<file path="src/rtl/nibble_serial_adder.sv">
// Multi-cycle WIDTH-bit adder, one nibble per clock through a single 4-bit ripple adder.
// Optional: define NIBBLE_ADD_OVF_EN to add the registered signed-overflow output ovf.

module RippleCarryAdder_4bit (
    input  logic [3:0] a,
    input  logic [3:0] b,
    input  logic       c_in,
    output logic [3:0] sum,
    output logic       c_out
);

    logic [4:0] c;

    assign c[0] = c_in;

    for (genvar i = 0; i < 4; i++) begin : g_bit
        assign sum[i]   = a[i] ^ b[i] ^ c[i];
        assign c[i + 1] = (a[i] & b[i]) | (c[i] & (a[i] ^ b[i]));
    end

    assign c_out = c[4];

endmodule

module nibble_serial_adder #(
    parameter int WIDTH = 16
) (
    input  logic             clk,
    input  logic             rst_n,
    input  logic             start,
    input  logic [WIDTH-1:0] in1,
    input  logic [WIDTH-1:0] in2,
    input  logic             c_in,
    output logic             busy,
    output logic             done,
    output logic [WIDTH-1:0] sum,
`ifdef NIBBLE_ADD_OVF_EN
    output logic             ovf,
`endif
    output logic             c_out
);

    localparam int NIB = WIDTH / 4;
    localparam int CW  = (NIB > 1) ? $clog2(NIB) : 1;

    typedef enum logic [1:0] {
        IDLE,
        RUN,
        DONE
    } state_t;

    state_t state;
    state_t state_nx;

    logic [WIDTH-1:0] a_sh;
    logic [WIDTH-1:0] b_sh;
    logic [WIDTH-1:0] res_sh;
    logic             carry_reg;
    logic [CW-1:0]    cnt;

    logic [3:0] add_sum;
    logic       add_co;
    logic       load;
    logic       step;
    logic       last;

    RippleCarryAdder_4bit u_add (
        .a     (a_sh[3:0]),
        .b     (b_sh[3:0]),
        .c_in  (carry_reg),
        .sum   (add_sum),
        .c_out (add_co)
    );

    assign load = (state == IDLE) && start;
    assign step = (state == RUN);
    assign last = (cnt == CW'(NIB - 1));

    always_ff @(posedge clk or negedge rst_n) begin
        if (!rst_n) begin
            state <= IDLE;
        end else begin
            state <= state_nx;
        end
    end

    always_comb begin
        state_nx = state;
        busy     = 1'b0;
        done     = 1'b0;
        unique case (state)
            IDLE: begin
                if (start) begin
                    state_nx = RUN;
                end
            end
            RUN: begin
                busy = 1'b1;
                if (last) begin
                    state_nx = DONE;
                end
            end
            DONE: begin
                done     = 1'b1;
                state_nx = IDLE;
            end
            default: begin
                state_nx = IDLE;
            end
        endcase
    end

    // Result nibbles enter from the top so the last one lands in sum[WIDTH-1:WIDTH-4].
    always_ff @(posedge clk or negedge rst_n) begin
        if (!rst_n) begin
            a_sh      <= '0;
            b_sh      <= '0;
            res_sh    <= '0;
            carry_reg <= 1'b0;
            cnt       <= '0;
            sum       <= '0;
            c_out     <= 1'b0;
        end else begin
            unique case (1'b1)
                load: begin
                    a_sh      <= in1;
                    b_sh      <= in2;
                    carry_reg <= c_in;
                    cnt       <= '0;
                end
                step: begin
                    a_sh      <= a_sh >> 4;
                    b_sh      <= b_sh >> 4;
                    res_sh    <= WIDTH'({add_sum, res_sh} >> 4);
                    carry_reg <= add_co;
                    cnt       <= cnt + 1'b1;
                    if (last) begin
                        sum   <= WIDTH'({add_sum, res_sh} >> 4);
                        c_out <= add_co;
                    end
                end
                default: begin
                end
            endcase
        end
    end

`ifdef NIBBLE_ADD_OVF_EN
    // Signed overflow needs only the sign bits of the final nibble pair.
    always_ff @(posedge clk or negedge rst_n) begin
        if (!rst_n) begin
            ovf <= 1'b0;
        end else if (step && last) begin
            ovf <= (a_sh[3] & b_sh[3] & ~add_sum[3])
                 | (~a_sh[3] & ~b_sh[3] & add_sum[3]);
        end
    end
`endif

endmodule

</file>
<file path="config.mk">
export PLATFORM = ihp-sg13g2
export DESIGN_NAME = nibble_serial_adder
export DESIGN_NICKNAME = d
export VERILOG_FILES = /design/src/rtl/nibble_serial_adder.sv
export SDC_FILE = /design/constraint.sdc
export NUM_CORES = 1
export LEC_CHECK = 0
export ABC_AREA = 1
export BUFFER_PORTS_ARGS = -buffer_cell sg13g2_buf_4
export CORE_AREA = 20 20 120 123
export DETAILED_ROUTE_END_ITERATION = 8
export DIE_AREA = 0 0 140 143
export PLACE_DENSITY_LB_ADDON = 0.12
export REMOVE_ABC_BUFFERS = 1
export SYNTH_ARGS = -nofsm -noshare
export SYNTH_HDL_FRONTEND = slang
export SYNTH_SLANG_ARGS = --single-unit
</file>
<file path="constraint.sdc">
create_clock -name clk -period 1 [get_ports clk]
set_input_delay 0.05 -clock clk [delete_from_list [all_inputs] [get_ports clk]]
set_output_delay 0.05 -clock clk [all_outputs]
set_load 0.005 [all_outputs]
</file>
==> results of run 1 <==
[report_power, final]
| part | internal [W] | switching (W) | total (W) |
|---|---|---|---|
| clock network | 0.00125 | 0.000755 | 0.00200 |
| registers | 0.00535 | 0.000432 | 0.00578 |
| logic | 0.00188 | 0.00183 | 0.00371 |
| total | 0.00847 | 0.00302 | 0.0115 |
[logic make-up after synthesis]
family,count (synthesis)
xor gates and xnor gates,6
buffers and inverters,35
DFF,66
muxes,8
AOI/OAI and AO/OA,78
and+or+nand+nor,111
[worst reg2reg max path: stages (launching register included)]
cell      delay [ns]
dfrbpq_1        0.17
inv_2           0.04
nand2_2         0.08
buf_8           0.10
nand2_2         0.07
buf_1           0.17
o21ai_1         0.10
o21ai_1         0.11
[layout by cell type, fill, tap and decap left out, types with 8 or more instances in the layout]
cell,synthesis,layout
buf_8,3,23
dlygate4sd3_1,0,34
dfrbpq_1,66,61
buf_2,5,14
buf_4,3,56
o21ai_1,61,61
buf_1,5,30
nor2_1,41,41
inv_1,16,30
a21oi_1,16,16
mux2_1,8,8
nand2_1,59,57
[layout make-up]
class / count / area, sq um
clock buffer: 17 / 392
sequential: 66 / 3240
clock inverter: 14 / 76.2
timing repair buffer: 141 / 1910
fill: 402 / 2280
inverter: 19 / 123
multi-input combinational: 203 / 1790
[what timing repair did]
action	CTS	global route
hold buffers	34	0
endpoints found under the hold margin	36	0
setup buffers	1	17
pin swaps	1	9
setup endpoints to repair	1	48
gates resized for setup	5	18
[worst paths after layout]
path	from	end	slack [ns]	depth (start not counted)
setup / recovery	state[1]	b_sh[3]	0.03	7
hold / removal	start	state[0]	0.02	4
setup reg to reg	state[1]	b_sh[3]	0.03	7
hold reg to reg	res_sh[5]	res_sh[5]	0.29	2
max in group asynchronous	rst_n	b_sh[5]	0.10	5
min in group asynchronous	rst_n	b_sh[0]	0.30	2
[Yosys cell counts (all sizes together)]
master / number / area, sq um
dfrbpq: 66 / 3230
nand2: 64 / 483
o21ai: 61 / 553
nor2: 44 / 330
inv: 19 / 112
a21oi: 16 / 145
buf: 16 / 196
mux2: 8 / 145
xnor2: 3 / 43.5
xor2: 3 / 43.5
a22oi: 1 / 10.8
nand2b: 1 / 9.07
nand3: 1 / 9.07
nor2b: 1 / 9.07
[per-layer routing]
layer / share of wire (%) / track usage, % / vias up
Metal1: - / - / 1345
Metal3: 42 / 10.7 / 52
Metal2: 55 / 18.6 / 1076
Metal4: 3.3 / 0 / 0
Metal5: 0 / 0 / -
[per-stage QoR]
step	hold slack [ns]	cell area, sq um	cells	util, %
3_5_place_dp	0.218	6240	378	63.6
3_3_place_gp	0.214	6240	377	63.6
5_1_grt	0.0401	7530	460	76.8
4_1_cts	0.00991	7300	444	74.4
6_report	0.0196	7530	460	76.8
2_1_floorplan	0.147	5130	288	-
==> run metrics, run 1 <==
row count=26; final period demand of the worst path=0.972 ns; f_max=1030 MHz; length of routed Metal3 wiring=4.15 mm; max cap viols=0; Critical Path, Cell by Cell=inv_2 -> nand2_2 -> buf_8 -> nand2_2 -> buf_1 -> o21ai_1 -> o21ai_1; Top Registers=a_sh: 16 flops, b_sh: 16 flops, sum: 16 flops; fin crit share=97.2%; CP Max Fanout=7; Synth warnings=1; Synth Register Bits=66; post-synthesis compound-gate area fraction=13.3%; Final Hold Viols=0; Worst EP arrival=1.17 ns; total die area=0.0200 sq mm; xor/xnor share of the synthesized area=1.64%; IO Port Bufs=54; TritonCTS clock tree=built; post-synthesis simple-gate area fraction=15.8%; Synth cell types=21; number of global-route vias before repair=2,547; Pwr Density=1530 mW/mm^2; # clock sinks=66; Worst setup SP type=flip-flop; Layout area overhead=41.5%; CP required=1.20 ns; Global Route Usage Sum=7.05%; routability cong.=0.518; Metal4 WL post-DR=325 um; worst path bufs/invs=3; Worst slew margin=90.2%; critical path type=flip-flop to flip-flop; post-route setup TNS=0 ns; initial core utilization=54.3%; Mapped Cells=304; Final Max Slew Viols=0; Longest Clk Path Bufs=2; Post-Route Skew=0.00260 ns; fraction of layout cells with a size suffix above 1=24.3%; Final Setup Violations=0; slowest CP cell=dfrbpq_1; DRC viols=0; Slew @ Worst Pin=0.246 ns; Setup WS pre-CTS=0.0265 ns; Iter 0 DRT Violations=120; Post-Syn Area per Cell=17.5 sq um; largest family of logic cells by synthesized area=simple AND/OR/NAND/NOR gates; pins over their fanout limit=1; Min-Delay Path Class=input pin to flip-flop; DRT Pass-1 Iters=4; GR Overflow Total=0; die height=143 um; WL Metal2=5.39 mm; H-tree depth=4; io pins=55; Vias/cell=5.38; Power Total=0.0115 W; total number of vias=2,473; CP top delay family=buffers and inverters; mux cell area share after synthesis=2.73%; n_taps=0; Seq/Total Area, Yosys=60.7%; RSZ-0062 raised after global routing=true; drt total wl=9.87 mm; CP max stage delay=0.17 ns; Worst-path clk slew=0.03 ns; WL/cell=21.5 um; Synth Cell Area=0.00532 sq mm; Nets=484; Clock Tree Root=buf_4; CP Capture Type=flip-flop; Diodes inserted=0; failing checks=fanout limit; worst setup margin=0.0282 ns; Post-DRT Antenna Nets=0; maximum vdd drop=0.0119 V; Worst-Skew Late Latency=0.33 ns; total CTS buffers=17; status=finished with violations; first-pass GRT wire length=15.5 mm; largest net degree at the start of global routing=17; leakage=211 nW; Core ar.=0.00981 sq mm; chip width=140 um; initial antenna violation count=0; dpl hpwl=6.80 mm
Note: power is estimated with default switching activity, not from simulation.
==> run 2, diff against run 1 <==
- SETUP_SLACK_MARGIN: not set -> 0.4
==> run metrics, run 2 (synthesized netlist as in run 1, its figures left out) <==
status=finished with violations; failing checks=fanout limit; Reg2Reg Depth=6; Final Setup Violations=0; Vias/cell=5.46; Final Hold Viols=0; Worst EP arrival=1.20 ns; total number of vias=2,723; Pwr Density=1600 mW/mm^2; Nets=523; pins over their fanout limit=1; Post-DRT Antenna Nets=0; f_max=1010 MHz; total die area=0.0200 sq mm; first-pass GRT wire length=18.2 mm; DRC viols=0; dpl hpwl=6.80 mm; final period demand of the worst path=0.987 ns; Sequential Area=0.00327 sq mm; die height=143 um; chip width=140 um; Net Sw Power=0.00376 W; worst setup margin=0.0128 ns; IO Port Bufs=54; row count=26; io pins=55; CP Capture Type=flip-flop; routability cong.=0.518; CP required=1.21 ns; Top Registers=a_sh: 16 flops, b_sh: 16 flops, sum: 16 flops; Final Max Slew Viols=0; most frequent cells in the layout=o21ai_1, buf_8, nand2_1, buf_1, dfrbpq_1; number of global-route vias before repair=2,806; post-route setup TNS=0 ns; initial antenna violation count=0; max cap viols=0; leakage=185 nW; DRT Pass-1 Iters=4; Worst-path clk slew=0.04 ns; Post-Route Skew=0.00397 ns; Min-Delay Path Class=input pin to asynchronous set/reset pin; Worst-Skew Late Latency=0.33 ns; total CTS buffers=17; fin crit share=98.7%; Worst setup SP type=flip-flop; Power Total=0.0138 W; # clock sinks=66; Core ar.=0.00981 sq mm; Layout area overhead=61.6%; total internal power=0.00999 W; Sw Ratio=27.4%; fill cell count=282; n_taps=0; RSZ-0062 raised after global routing=true; largest net degree at the start of global routing=17; maximum vdd drop=0.0152 V; Reg power frac=43.0%; Longest Clk Path Bufs=2; Setup WS pre-CTS=0.0265 ns; CP Max Fanout=5; drt total wl=12.4 mm; H-tree depth=4; DP Cell Count=378; GR Overflow Total=0; Critical Path, Cell by Cell=inv_2 -> nand2_2 -> buf_8 -> nor2_2 -> buf_2 -> mux2_1; Worst slew margin=90.1%; area of the multi-input gates=0.00190 sq mm; R2R Path Start=state[1]; CP Launch Point=state[1]; Iter 0 DRT Violations=185; Clock Tree Root=buf_4; Global Route Usage Sum=8.31%; Diodes inserted=0; initial core utilization=54.3%; critical path type=flip-flop to flip-flop; commonest non-fill, non-tap cell in the layout=o21ai_1; reg2reg end=sum[1]; fraction of layout cells with a size suffix above 1=34.7%; WL/cell=24.8 um; R2R Setup Slk=0.01 ns; TritonCTS clock tree=built; CP max stage delay=0.18 ns; clock network power share=14.8%; slowest CP cell=dfrbpq_1; Comb power frac=42.2%; Slew @ Worst Pin=0.247 ns; Non-Filler Instances=499
-- run 2: cell types whose count changed in the layout (fill, tap and decap cells not counted) --
cell | previous run | this run
buf_4 | 56 | 41
nor2_1 | 41 | 29
nand2_2 | 7 | 14
a21oi_1 | 16 | 9
nand2_1 | 57 | 50
buf_1 | 30 | 50
buf_8 | 23 | 56
buf_16 | 1 | 7
buf_2 | 14 | 9
dfrbpq_1 | 61 | 45
dfrbpq_2 | 5 | 21
nor2_2 | 3 | 15
a21oi_2 | 0 | 7
-- run 2: final cells by class --
| type | count | area share (%) |
|---|---|---|
| Sequential cell | 66 | 38.0 |
| Timing Repair Buffer | 180 | 33.0 |
| Multi-Input combinational cell | 203 | 22.0 |
| Clock buffer | 17 | 4.56 |
| Inverter | 19 | 1.43 |
| Clock inverter | 14 | 0.886 |
-- run 2: critical path: cells and delay by family (launching register included) --
| kind | cells | cell delay, ns |
|---|---|---|
| simple gates | 2 | 0.23 |
| buf+inv | 3 | 0.30 |
| flops | 1 | 0.18 |
| mux | 1 | 0.17 |
-- run 2: worst max-delay path by stage --
| stage | cells past startpoint | slack [ns] | to |
|---|---|---|---|
| global route | 7 | -0.03 | sum[13] |
| floorplan | 6 | -0.44 | cnt[1] |
| global placement | 6 | 0.09 | cnt[1] |
| finish | 6 | 0.01 | sum[1] |
| detailed placement | 9 | 0.03 | carry_reg |
| CTS | 6 | 0.06 | busy |
-- run 2: power by group through the flow --
stage | combinational, W | sequential, W | clock [W]
2_1_floorplan | 0.00186 | 0.00569 | 0
3_3_place_gp | 0.00306 | 0.00578 | 0
3_5_place_dp | 0.00313 | 0.00580 | 0
4_1_cts | 0.00496 | 0.00586 | 0.00204
5_1_grt | 0.00623 | 0.00600 | 0.00216
6_report | 0.00580 | 0.00592 | 0.00203
-- run 2: layer usage --
metal | vias to the layer above | GRT usage, % | routed length (um) | share of wire [%]
Metal1 | 1422 | - | - | -
Metal2 | 1241 | 23.1 | 7250 | 59
Metal3 | 60 | 11.6 | 4710 | 38
Metal4 | 0 | 0.168 | 416 | 3.4
Metal5 | - | 0 | 0 | 0
-- run 2: repair_timing --
item                                    CTS  global route
endpoints found under the hold margin    37             0
hold buffers                             34             0
endpoints found under the setup margin   85            85
setup buffers                            38            18
pin swaps                                10            10
gates resized for setup                 103            36
-- run 2: per-stage QoR --
stage / instance area [sq um] / hold WS (ns) / util [%]
after detailed placement: 6240 / 0.218 / 63.6
after global placement: 6240 / 0.214 / 63.6
final: 8600 / 0.0490 / 87.6
after floorplan: 5130 / 0.147 / -
after CTS: 8240 / -0.0229 / 83.9
after global routing: 8600 / 0.0350 / 87.6
==> run 3, diff against run 2 <==
- CORE_AREA: 20 20 120 123 -> 20 20 165 168
- DIE_AREA: 0 0 140 143 -> 0 0 185 188
==> run metrics, run 3 (synthesized netlist as in run 1, its figures left out) <==
Min-Delay Path Class=input pin to flip-flop; TritonCTS clock tree=built; CP Max Fanout=8; max cap viols=0; Setup WS pre-CTS=-0.00160 ns; routability cong.=0.507; critical path type=flip-flop to flip-flop; Sw Ratio=25.1%; Iter 0 DRT Violations=70; CP required=1.16 ns; first-pass GRT wire length=16.9 mm; IO Port Bufs=54; largest net degree at the start of global routing=17; area of the multi-input gates=0.00195 sq mm; H-tree depth=4; GR Overflow Total=0; fin crit share=93.1%; Post-DRT Antenna Nets=0; Worst-Skew Late Latency=0.29 ns; Longest Clk Path Bufs=2; dpl hpwl=7.88 mm; DRC viols=0; Worst EP arrival=1.09 ns; Final Setup Violations=0; maximum vdd drop=0.0162 V; io pins=55; Worst-path clk slew=0.03 ns; leakage=836 nW; Worst slew margin=91.2%; final period demand of the worst path=0.931 ns; f_max=1070 MHz; Non-Filler Instances=478; Comb power frac=36.9%; worst setup margin=0.0694 ns; placed cell area=0.00629 sq mm; CP Capture Type=flip-flop; initial core utilization=25.7%; fraction of layout cells with a size suffix above 1=39.5%; drt total wl=11.0 mm; DRT Pass-1 Iters=4; final hold slack=0.00397 ns; Global Route Usage Sum=4.38%; status=finished with violations; Reg power frac=40.0%; Pwr Density=1670 mW/mm^2; fill cell count=1,255; failing checks=fanout limit; chip width=185 um; Power Total=0.0147 W; Layout area overhead=65.8%; Diodes inserted=0; Clock Tree Root=buf_8; Post-Route Skew=0.00967 ns; RSZ-0062 raised after global routing=true; total CTS buffers=17; number of global-route vias before repair=2,736; total internal power=0.0110 W; initial antenna violation count=0; Final Hold Viols=0; WL/cell=22.9 um; # clock sinks=66; row count=38; fin area=0.00883 sq mm; die height=188 um; Final Max Slew Viols=0; Core ar.=0.0208 sq mm; clock network power share=23.2%; Vias/cell=5.01; DP Cell Count=385; commonest non-fill, non-tap cell in the layout=o21ai_1; Slew @ Worst Pin=0.220 ns; Sequential Area=0.00327 sq mm; n_taps=0; total die area=0.0348 sq mm; Worst setup SP type=flip-flop; total number of vias=2,395; most frequent cells in the layout=o21ai_1, dfrbpq_1, buf_4, buf_8, nand2_1; pins over their fanout limit=1; Net Sw Power=0.00370 W; Top Registers=a_sh: 16 flops, b_sh: 16 flops, sum: 16 flops; Nets=502
## run 3: what timing repair did
| item | 4_1_cts | 5_1_grt |
|---|---|---|
| pin swaps | 6 | 8 |
| hold buffers | 29 | 0 |
| setup endpoints to repair | 85 | 85 |
| setup buffers | 29 | 4 |
| resized for setup | 107 | 46 |
| hold endpoints to repair | 29 | 0 |
## run 3: metal layers
metal   up-vias  track usage (%)  wire, um
Metal1     1389                -         -
Metal4        0                0        21
Metal5        -                0         0
Metal3        8             7.10      4880
Metal2      998             10.8      6070
## run 3: per-stage QoR
stage | utilization, % | setup TNS (ns)
floorplan | - | -17.89
CTS | 40.9 | 0
global placement | 30.3 | 0
detailed placement | 30.3 | -0.00160
global route | 42.5 | -0.360
finish | 42.5 | 0
## run 3: path summary, 6_finish.rpt
path | start | to | slack (ns) | depth (start not counted)
max | state[1] | b_sh[11] | 0.07 | 8
min | in1[11] | a_sh[11] | 0.004 | 3
max reg2reg | state[1] | b_sh[11] | 0.07 | 8
min reg2reg | b_sh[9] | b_sh[9] | 0.28 | 2
max in group asynchronous | rst_n | a_sh[3] | 0.63 | 2
min in group asynchronous | rst_n | a_sh[12] | 0.08 | 2
## run 3: worst max-delay path: stages, from the launching register on
cell and delay, ns:
dfrbpq_1 0.18, inv_2 0.04, nand2_2 0.06, buf_8 0.08, nand2_2 0.15, inv_4 0.10
buf_8 0.10, nand2_1 0.05, o21ai_1 0.04
## run 3: layout make-up
type / instances / area share [%]
Clock inverter: 14 / 0.863
Timing Repair Buffer: 159 / 30.0
Clock buffer: 17 / 8.49
Inverter: 19 / 1.42
Sequential cell: 66 / 37.1
Multi-Input combinational cell: 203 / 22.1
## run 3: power by group through the flow
stage	Combinational (W)	Clock [W]	Sequential, W
2_1_floorplan	0.00186	0	0.00569
3_3_place_gp	0.00327	0	0.00579
3_5_place_dp	0.00331	0	0.00580
4_1_cts	0.00484	0.00348	0.00588
5_1_grt	0.00598	0.00359	0.00600
6_report	0.00544	0.00341	0.00589
